File: src/rtl/prog_loader.sv
// prog_loader: byte-stream command parser that loads words into program memory
// and controls the CPU core reset line.
// Ports:
//   clk, rst (async, active-high)
//   inData/inValid/inReady : command and payload byte stream, accepted when valid & ready
//   memWe/memAddr/memData  : program-memory write port (one-cycle strobe, registered addr/data)
//   coreRst_n              : core reset, 0 holds the core, 1 lets it run
//   busy                   : loader is in the middle of a frame or write
//   error                  : sticky protocol error, cleared by HALT or reset
module prog_loader #(
  parameter int ADDR_WIDTH = 9,
  parameter int INST_WIDTH = 12
) (
  input  logic                  clk,
  input  logic                  rst,
  input  logic [7:0]            inData,
  input  logic                  inValid,
  output logic                  inReady,
  output logic                  memWe,
  output logic [ADDR_WIDTH-1:0] memAddr,
  output logic [INST_WIDTH-1:0] memData,
  output logic                  coreRst_n,
  output logic                  busy,
  output logic                  error
);

  localparam logic [2:0] S_IDLE    = 3'd0;
  localparam logic [2:0] S_ADDR_HI = 3'd1;
  localparam logic [2:0] S_ADDR_LO = 3'd2;
  localparam logic [2:0] S_DATA_HI = 3'd3;
  localparam logic [2:0] S_DATA_LO = 3'd4;
  localparam logic [2:0] S_WRITE   = 3'd5;

  localparam logic [7:0] CMD_LOAD_ADDR = 8'h01;
  localparam logic [7:0] CMD_WRITE     = 8'h02;
  localparam logic [7:0] CMD_RUN       = 8'h03;
  localparam logic [7:0] CMD_HALT      = 8'h04;

  localparam logic [ADDR_WIDTH-1:0] ADDR_ONE = {{(ADDR_WIDTH-1){1'b0}}, 1'b1};

  logic [2:0]            state;
  logic [ADDR_WIDTH-1:0] addr_cnt;
  logic [ADDR_WIDTH-9:0] addr_hi;
  logic [INST_WIDTH-9:0] data_hi;
  logic                  accept;

  // The only cycle a byte cannot be taken is the single write cycle.
  assign inReady = (state != S_WRITE);
  assign accept  = inValid & inReady;
  assign memWe   = (state == S_WRITE);
  assign busy    = (state != S_IDLE);

  always_ff @(posedge clk or posedge rst) begin
    if (rst) begin
      state     <= S_IDLE;
      addr_cnt  <= '0;
      addr_hi   <= '0;
      data_hi   <= '0;
      memAddr   <= '0;
      memData   <= '0;
      coreRst_n <= 1'b0;
      error     <= 1'b0;
    end else begin
      case (state)
        S_IDLE: begin
          if (accept) begin
            case (inData)
              // Loading is only legal while the core is held; otherwise the
              // command is swallowed and flagged so the core's program is safe.
              CMD_LOAD_ADDR: begin
                if (coreRst_n) error <= 1'b1;
                else           state <= S_ADDR_HI;
              end
              CMD_WRITE: begin
                if (coreRst_n) error <= 1'b1;
                else           state <= S_DATA_HI;
              end
              CMD_RUN:  coreRst_n <= 1'b1;
              CMD_HALT: begin
                coreRst_n <= 1'b0;
                error     <= 1'b0;
              end
              default:  error <= 1'b1;
            endcase
          end
        end
        S_ADDR_HI: begin
          if (accept) begin
            addr_hi <= inData[ADDR_WIDTH-9:0];
            state   <= S_ADDR_LO;
          end
        end
        S_ADDR_LO: begin
          if (accept) begin
            addr_cnt <= {addr_hi, inData};
            state    <= S_IDLE;
          end
        end
        S_DATA_HI: begin
          if (accept) begin
            data_hi <= inData[INST_WIDTH-9:0];
            state   <= S_DATA_LO;
          end
        end
        S_DATA_LO: begin
          // Address and word are registered here so they are stable for the
          // whole write cycle and hold afterwards.
          if (accept) begin
            memAddr <= addr_cnt;
            memData <= {data_hi, inData};
            state   <= S_WRITE;
          end
        end
        S_WRITE: begin
          addr_cnt <= addr_cnt + ADDR_ONE;
          state    <= S_IDLE;
        end
        default: state <= S_IDLE;
      endcase
    end
  end

endmodule

File: config.mk
export PLATFORM = asap7
export DESIGN_NAME = prog_loader
export DESIGN_NICKNAME = d
export VERILOG_FILES = /design/src/rtl/prog_loader.sv
export SDC_FILE = /design/constraint.sdc
export NUM_CORES = 1
export LEC_CHECK = 0
export BUFFER_PORTS_ARGS = -buffer_cell BUFx2_ASAP7_75t_R
export CELL_PAD_IN_SITES_DETAIL_PLACEMENT = 0
export CELL_PAD_IN_SITES_GLOBAL_PLACEMENT = 1
export CORE_MARGIN = 1.5
export CORE_UTILIZATION = 35
export CORNER = WC
export CTS_BUF_LIST = BUFx8_ASAP7_75t_R
export DETAILED_ROUTE_END_ITERATION = 8
export HOLD_SLACK_MARGIN = 8.0
export PLACE_DENSITY_LB_ADDON = 0.12
export SLEW_MARGIN = 20
export SYNTH_ARGS = -nofsm -noshare
export SYNTH_HDL_FRONTEND = slang
export SYNTH_SLANG_ARGS = --single-unit
File: constraint.sdc
# times in ps, capacitances in fF
create_clock -name clk -period 490 [get_ports clk]
set_clock_uncertainty 10 [all_clocks]
set_input_delay 98 -clock clk [delete_from_list [all_inputs] [get_ports clk]]
set_output_delay 98 -clock clk [all_outputs]
set_load 5 [all_outputs]
==> results.py, run 1 <==
metrics = {
    "setup_path": {
        "end_kind": "primary output",
        "cp_common_cell": "BUFx2",
        "startpoint_type": "register",
        "crit_buf_inv": 3,
        "slowest_delay_ps": 93,
        "criticalPathCategory": "reg -> out",
        "critPathArrivalTime_ps": 360,
        "path_max_fanout": 11,
        "critPathSlowestCell": "DFFASRHQNx1",
        "cp_data_required_time_ps": 382,
        "path_cells": "BUFx2, OR3x1, INVx1, BUFx2",
        "crit_family": "buffers and inverters",
    },
    "synthesis": {
        "synthCells": 216,
        "async_flop_share": 1.00,
        "avgSynthCellArea_um2": 0.140,
        "yosys_warnings": 1,
        "synth_flop_cell": "DFFASRHQNx1",
        "synth-seq-cells": 40,
        "synth.top_cell.area_share": 0.503,
        "yosysSeqAreaShare": 0.503,
        "synthTopCellsByArea": "DFFASRHQNx1 (50%), OA21x2 (9.1%), NAND2x1 (8.1%), INVx1 (6.1%), AND3x1 (2.6%)",
        "synth_area_um2": 30.2,
        "synth_cell_types": 32,
        "yosysTopAreaCell": "DFFASRHQNx1",
    },
    "timing": {
        "fin_crit_ps": 468,
        "fmax_mhz": 2140,
        "fin_tns_setup_ps": 0,
        "setup_viol": 0,
        "fin_crit_sh": 0.956,
        "hold_viol": 0,
        "holdWs_ps": 60.3,
        "slew_headroom": 0.458,
        "tightestPinTransition_ps": 173,
        "rsz0062_at_grt": "false",
        "slew_violations": 0,
    },
    "power": {
        "seqPwrFrac": 0.385,
        "clkPwrFrac": 0.146,
        "swShare": 0.390,
        "leakage_nw": 354,
        "power.density_nw_per_um2": 9930,
        "finalPower_mw": 0.370,
        "net-switching-power_mw": 0.144,
        "ir_drop_uv": 2360,
        "internal-power_mw": 0.225,
        "power_frac_comb": 0.469,
    },
    "routing": {
        "drcViolationCount": 0,
        "wl_per_cell_um": 1.63,
        "first_pass_iters": 2,
        "ant_nets": 0,
        "totalWireLength_um": 589,
        "drt-initial-drc-count": 54,
        "via_per_inst": 5.75,
        "vias": 2074,
    },
    "clock_network": {
        "cts_setup_buffers": 2,
        "cts_tree": "built",
        "hold_buffers": 0,
        "root_buffer": "BUFx8",
        "clockBufferDepth": 2,
        "cts.clk_slew.worst_paths_ps": 24,
        "cts.repair.resized": 0,
        "ctsHtreeMaxLevel": 2,
        "cts_sinks": 40,
        "insertion_delay_ps": 67,
        "numCtsBuffers": 5,
    },
    "worst_hold_path": {
        "hold_path.class": "in -> reg",
    },
    "layout": {
        "drive_gt1_frac": 0.325,
        "layout_common_cells": "INVx1 (41), DFFASRHQNx1 (40), TIEHIx1 (40), BUFx2 (40), NAND2x1 (28)",
        "fin_area_um2": 37.3,
        "antenna_cells": 0,
        "fill_cells": 488,
        "syn_to_final_growth_pct": 23.6,
        "mostFrequentLayoutCell": "INVx1",
        "fin_nets": 306,
    },
    "die": {
        "start_util": 0.367,
        "core_um2": 82.3,
        "row_count": 33,
        "die_width_um": 12.3,
        "io_pins": 37,
        "die_area_um2": 151,
        "die_h_um": 12.3,
    },
    "global_route": {
        "grtUsageTotal": 0.0498,
        "grt_pass1_wl_um": 972,
        "grt_pass1_vias": 1960,
        "grt_overflow": 0,
        "grt_max_degree": 31,
    },
    "status": {
        "status": "completed",
    },
    "placement": {
        "gp_congestion": 0.495,
        "dp_hpwl_um": 449,
        "portBuffers": 36,
        "dpl-instance-area_um2": 36.1,
    },
    "flow_run": {
        "cap_viol_max_count": 0,
    },
}
[worst paths after layout]
path / end / startpoint / depth (start not counted) / slack, ps
max in group asynchronous: data_hi[2] / rst / 3 / 278
min in group asynchronous: addr_cnt[2] / rst / 2 / 64
setup / recovery: memWe / state[2] / 4 / 22
hold / removal: memData[5] / inData[5] / 2 / 60
setup reg to reg: addr_cnt[7] / state[1] / 6 / 74
hold reg to reg: memData[1] / memData[1] / 2 / 94
[flip-flops by register name, summed over array words and instances, names as in the netlist]
name / count
addr_cnt: 9
memData: 12
state: 3
data_hi: 4
memAddr: 9
addr_hi: 1
coreRst_n: 1
error: 1
[cells by family (layout without fill, tap and decap cells)]
group	Yosys count	count (layout)	share of synthesized area
AND/OR/NAND/NOR	66	66	0.204
XOR/XNOR	1	1	0.00532
AO/OA/AOI/OAI	52	52	0.187
flip-flops	40	40	0.503
other	1	40	0.00145
adder cells (fa/ha/maj)	1	1	0.00435
buffers and inverters	55	95	0.0957
[synthesized netlist by cell type, types with 4 or more instances]
| master | count |
|---|---|
| AO21x1 | 9 |
| NOR2x1 | 4 |
| NAND2x1 | 28 |
| BUFx2 | 8 |
| OA21x2 | 27 |
| INVx1 | 42 |
| OR3x1 | 4 |
| OR4x1 | 4 |
| DFFASRHQNx1 | 40 |
| AND3x1 | 9 |
| OR5x1 | 4 |
[cell type report]
| cell class | instances | area [um2] | share of cell area |
|---|---|---|---|
| sequential | 40 | 15.2 | 0.407 |
| tie | 40 | 1.75 | 0.0469 |
| tap | 66 | 1.92 | 0.0516 |
| timing repair buffer | 45 | 3.44 | 0.0923 |
| inverter | 43 | 1.91 | 0.0512 |
| multi-input combinational | 120 | 12.1 | 0.324 |
| clock inverter | 2 | 0.146 | 0.00391 |
| clock buffer | 5 | 0.875 | 0.0235 |
[layer usage]
metal / GRT usage / routed length (um) / vias up
M1: - / - / 829
M2: 0.118 / 260 / 1142
M3: 0.0921 / 270 / 77
M4: 0.0169 / 36 / 26
M5: 0.0172 / 23 / 0
M6: 0 / 0 / 0
M7: 0 / 0 / -
[power by group through the flow]
stage,sequential [mW],clock (mW),combinational [mW]
floorplan,0.142,0,0.141
global placement,0.146,0,0.172
detailed placement,0.146,0,0.173
CTS,0.143,0.0551,0.176
global route,0.145,0.0572,0.184
finish,0.143,0.0541,0.174
[through the flow]
stage	util	worst slack [ps]	instances
floorplan	-	78.4	255
global placement	0.439	75.4	352
detailed placement	0.439	72.2	352
CTS	0.453	19.0	361
global route	0.453	6.57	361
finish	0.453	21.7	361
(Power assumes the default switching activity.)
==> run 2, diff against run 1 <==
--- a/config.mk
+++ b/config.mk
@@ -6,5 +6,4 @@
 export NUM_CORES = 1
 export LEC_CHECK = 0
-export BUFFER_PORTS_ARGS = -buffer_cell BUFx2_ASAP7_75t_R
 export CELL_PAD_IN_SITES_DETAIL_PLACEMENT = 0
 export CELL_PAD_IN_SITES_GLOBAL_PLACEMENT = 1
@@ -14,4 +13,6 @@
 export CTS_BUF_LIST = BUFx8_ASAP7_75t_R
 export DETAILED_ROUTE_END_ITERATION = 8
+export DONT_BUFFER_PORTS = 1
+export GPL_TIMING_DRIVEN = 1
 export HOLD_SLACK_MARGIN = 8.0
 export PLACE_DENSITY_LB_ADDON = 0.12
--- a/constraint.sdc
+++ b/constraint.sdc
@@ -4,3 +4,3 @@
 set_input_delay 98 -clock clk [delete_from_list [all_inputs] [get_ports clk]]
 set_output_delay 98 -clock clk [all_outputs]
-set_load 5 [all_outputs]
+set_load 10 [all_outputs]
==> run 2 against run 1 <==
Compared with the run above: critical path depth down 1; core utilization decreased by 3.0 points; global-route usage down 0.051 points; maximum frequency shrank 1.4%; via count down 5.4%; critical path type unchanged; largest cell class unchanged; largest power group unchanged.
==> results.py, run 2 (same netlist as run 1, synthesis figures left out) <==
metrics = {
    "layout": {
        "layout_common_cells": "INVx1 (41), DFFASRHQNx1 (40), TIEHIx1 (40)",
        "drive_gt1_frac": 0.235,
        "finish.utilization": 0.423,
        "antenna_cells": 0,
        "multi_input_area_um2": 12.1,
        "top_register": "memData",
        "fin_nets": 270,
        "fill_cells": 467,
        "largest_register_ffs": 12,
        "area.sequential_um2": 15.2,
        "mostFrequentLayoutCell": "INVx1",
        "biggestRegsByFlops": "memData x12, addr_cnt x9, memAddr x9",
        "syn_to_final_growth_pct": 15.4,
    },
    "timing": {
        "holdWs_ps": 25.4,
        "slew_headroom": 0.402,
        "fmax_mhz": 2110,
        "setup_viol": 0,
        "hold_viol": 0,
        "fin_tns_setup_ps": 0,
        "rsz0062_at_grt": "false",
        "fin_crit_ps": 475,
        "fin_crit_sh": 0.969,
        "tightestPinTransition_ps": 191,
        "timing.final.ws_setup_ps": 15.2,
        "slew_violations": 0,
    },
    "routing": {
        "wl_m3_um": 268,
        "drt-initial-drc-count": 80,
        "wl_m2_um": 249,
        "totalWireLength_um": 601,
        "ant_nets": 0,
        "vias": 1962,
        "first_pass_iters": 3,
        "wl_per_cell_um": 1.84,
        "wl_m4_um": 49,
        "drcViolationCount": 0,
        "via_per_inst": 6.02,
    },
    "die": {
        "start_util": 0.367,
        "io_pins": 37,
        "core_um2": 82.3,
        "row_count": 33,
        "die_area_um2": 151,
        "die_h_um": 12.3,
        "die_width_um": 12.3,
    },
    "clock_network": {
        "ctsHtreeMaxLevel": 2,
        "cts_tree": "built",
        "cts.clk_slew.worst_paths_ps": 23,
        "root_buffer": "BUFx8",
        "numCtsBuffers": 5,
        "clockBufferDepth": 2,
        "cts_setup_buffers": 1,
        "cts.repair.resized": 0,
        "hold_buffers": 0,
        "insertion_delay_ps": 67,
        "cts_sinks": 40,
    },
    "setup_path": {
        "cp_data_required_time_ps": 382,
        "path_max_fanout": 9,
        "critPathArrivalTime_ps": 367,
        "end_kind": "primary output",
        "startpoint_type": "register",
        "criticalPathCategory": "reg -> out",
    },
    "placement": {
        "gp_congestion": 0.492,
        "portBuffers": 0,
        "dp_hpwl_um": 451,
        "pre_cts_slack_ps": 56.6,
    },
    "power": {
        "power.density_nw_per_um2": 11500,
        "finalPower_mw": 0.400,
        "ir_drop_uv": 2570,
        "leakage_nw": 316,
    },
    "flow_run": {
        "cap_viol_max_count": 0,
    },
    "global_route": {
        "grt_max_degree": 31,
        "grt_pass1_vias": 1780,
        "grtUsageTotal": 0.0493,
        "grt_pass1_wl_um": 931,
        "grt_overflow": 0,
    },
    "status": {
        "status": "completed",
    },
    "worst_hold_path": {
        "hold_path.class": "in -> reg",
    },
}
run 2: changes by cell type in the layout (fill, tap and decap cells not counted):
| cell | change |
|---|---|
| BUFx2 | -33 |
| BUFx6f | -1 |
| INVx3 | -1 |
| BUFx3 | -1 |
| BUFx5 | -1 |
| BUFx8 | +2 |
run 2: final timing paths:
kind / slack, ps / depth (start not counted) / end / start
max: 15 / 3 / busy / state[2]
min: 25 / 1 / state[0] / inValid
max reg2reg: 77 / 4 / addr_cnt[5] / state[0]
min reg2reg: 94 / 2 / memData[6] / memData[6]
max in group asynchronous: 307 / 2 / memAddr[3] / rst
min in group asynchronous: 39 / 1 / memAddr[2] / rst
run 2: final cells by class:
class	instances	share of cell area
clock inverter	1	0.00209
multi-input combinational	120	0.347
timing repair buffer	9	0.0197
sequential	40	0.436
tap	66	0.0553
tie	40	0.0503
inverter	43	0.0549
clock buffer	7	0.0352
run 2: routing by layer:
layer / track usage / vias to the layer above / part of all wire
M1: - / 758 / -
M3: 0.0917 / 88 / 0.45
M5: 0.0180 / 0 / 0.053
M6: 0 / 0 / 0
M2: 0.112 / 1090 / 0.41
M4: 0.0209 / 26 / 0.082
M7: 0 / - / 0
run 2: worst max-delay path, stage by stage, from the launching register on:
cell and delay, ps:
DFFASRHQNx1 102, BUFx2 61, AND3x1 63, INVx1 72
run 2: power breakdown:
group / total, mW / switching [mW] / internal, mW
Clock: 0.0638 / 0.0253 / 0.0385
Combinational: 0.192 / 0.136 / 0.0565
Sequential: 0.143 / 0.0220 / 0.121
run 2: through the flow:
step,instances,area [um2]
2_1_floorplan,255,31.9
3_3_place_gp,317,33.4
3_5_place_dp,317,33.4
4_1_cts,326,34.8
5_1_grt,326,34.8
6_report,326,34.8
==> run 3, diff against run 2 <==
- CORE_ASPECT_RATIO: default -> 0.8
==> run 3 against run 2 <==
Compared with the run above: critical path depth unchanged; first-iteration DRC count decreased by 50%; highest routed layer unchanged; cell area shrank 0.25%; core utilization decreased by 0.75 points; critical path type unchanged; maximum frequency down 0.45%; via count is 3.5% higher.
==> results.py, run 3 (same netlist as run 1, synthesis figures left out) <==
metrics = {
    "routing": {
        "first_pass_iters": 3,
        "wl_m3_um": 254,
        "ant_nets": 0,
        "drcViolationCount": 0,
        "wl_m4_um": 54,
        "drt-initial-drc-count": 40,
        "vias": 2031,
        "wl_per_cell_um": 1.85,
        "via_per_inst": 6.31,
        "wl_m2_um": 251,
        "totalWireLength_um": 595,
    },
    "setup_path": {
        "path_cells": "OR3x1, INVx1, BUFx2",
        "path_max_fanout": 9,
        "slowest_delay_ps": 136,
        "criticalPathCategory": "reg -> out",
        "critPathSlowestCell": "DFFASRHQNx1",
        "r2r-end": "addr_cnt[1]",
        "r2r_start": "state[0]",
        "critPathArrivalTime_ps": 369,
        "cp_data_required_time_ps": 382,
        "r2r_slack_ps": 66,
        "rr_worst_depth": 5,
        "end_kind": "primary output",
        "startpoint_type": "register",
    },
    "global_route": {
        "m2_usage": 0.115,
        "gr-usage-m3": 0.0847,
        "grt_pass1_vias": 1702,
        "busiest_layer": "M2",
        "grt_use_m4": 0.0178,
        "grt_overflow": 0,
        "grtUsageTotal": 0.0486,
        "grt_pass1_wl_um": 901,
        "grt_max_degree": 31,
    },
    "layout": {
        "fin_area_um2": 34.7,
        "top_register": "memData",
        "biggestRegsByFlops": "memData x12, addr_cnt x9, memAddr x9",
        "layout_common_cells": "INVx1 (40), DFFASRHQNx1 (40), TIEHIx1 (40)",
        "antenna_cells": 0,
        "syn_to_final_growth_pct": 15.1,
        "largest_register_ffs": 12,
        "fin_cells": 322,
        "drive_gt1_frac": 0.244,
        "fin_nets": 272,
    },
    "timing": {
        "rsz0062_at_grt": "false",
        "hold_viol": 0,
        "slew_headroom": 0.398,
        "tightestPinTransition_ps": 193,
        "holdWs_ps": 24.8,
        "timing.final.ws_setup_ps": 13.0,
        "setup_viol": 0,
        "slew_violations": 0,
        "fin_crit_ps": 477,
        "fin_crit_sh": 0.973,
        "fmax_mhz": 2100,
        "fin_tns_setup_ps": 0,
    },
    "worst_hold_path": {
        "hold_path.class": "in -> reg",
        "hold_end": "state[0]",
        "hold_path_depth": 1,
        "hold_start": "inValid",
    },
    "flow_run": {
        "cap_viol_max_count": 0,
    },
    "die": {
        "die_width_um": 13.4,
        "io_pins": 37,
        "die_h_um": 11.3,
        "start_util": 0.361,
        "die_area_um2": 151,
        "core_um2": 83.5,
        "row_count": 30,
    },
    "power": {
        "leakage_nw": 318,
        "ir_drop_uv": 3050,
        "power.density_nw_per_um2": 11500,
    },
    "placement": {
        "dpl-instance-area_um2": 33.4,
        "pre_cts_slack_ps": 61.6,
        "gp_congestion": 0.543,
        "portBuffers": 0,
        "dp_hpwl_um": 442,
        "dp.cells": 313,
    },
    "clock_network": {
        "root_buffer": "BUFx8",
        "ctsHtreeMaxLevel": 2,
        "clockBufferDepth": 2,
        "cts.clk_slew.worst_paths_ps": 24,
        "cts_sinks": 40,
        "hold_buffers": 0,
        "cts_tree": "built",
        "numCtsBuffers": 5,
        "insertion_delay_ps": 68,
    },
    "status": {
        "status": "completed",
    },
}
run 3: cell count changes in the layout (fill, tap and decap cells not counted):
cell	change
BUFx8	-1
BUFx2	+2
INVx5	+1
INVx2	+1
INVx1	-1
run 3: layout make-up:
| class | count | area (um2) |
|---|---|---|
| tie | 40 | 1.75 |
| fill | 449 | 48.8 |
| multi-input combinational | 120 | 12.1 |
| inverter | 43 | 1.92 |
| clock inverter | 2 | 0.175 |
| sequential | 40 | 15.2 |
| clock buffer | 6 | 1.05 |
| timing repair buffer | 11 | 0.831 |
| tap | 60 | 1.75 |
run 3: worst max-delay path, delay by kind of cell (launching register included):
kind | cells | cell delay (ps)
buffers and inverters | 2 | 99
flip-flops | 1 | 136
AND/OR/NAND/NOR | 1 | 63
run 3: repair_timing:
action                                  in CTS  in global routing
endpoints found under the hold margin        0                  0
gates cloned                                 0                  0
pin swaps                                    0                  0
setup buffers                                1                  0
endpoints found under the setup margin       1                  1
resized for setup                            0                  1
run 3: metal layers:
metal / up-vias / part of all wire
M1: 762 / -
M2: 1124 / 0.42
M3: 112 / 0.43
M4: 33 / 0.091
M5: 0 / 0.059
M6: 0 / 0
M7: - / 0
run 3: power by group:
part	switching, mW	internal, mW
sequential	0.0209	0.121
combinational	0.137	0.0574
clock	0.0266	0.0342
total	0.184	0.213
run 3: per-stage QoR:
stage	total power, mW	utilization
2_1_floorplan	0.327	-
3_3_place_gp	0.339	0.400
3_5_place_dp	0.339	0.400
4_1_cts	0.401	0.415
5_1_grt	0.412	0.416
6_report	0.398	0.416
run 3: worst max path at each step:
stage               cells past startpoint     endpoint  slack [ps]   startpoint
CTS                                     3         busy          10     state[2]
global placement                        5  addr_cnt[5]          64     state[1]
finish                                  3        memWe          13     state[0]
floorplan                               5  addr_cnt[7]          78  addr_cnt[2]
global route                            3        memWe           4     state[0]
detailed placement                      5  addr_cnt[5]          62     state[1]
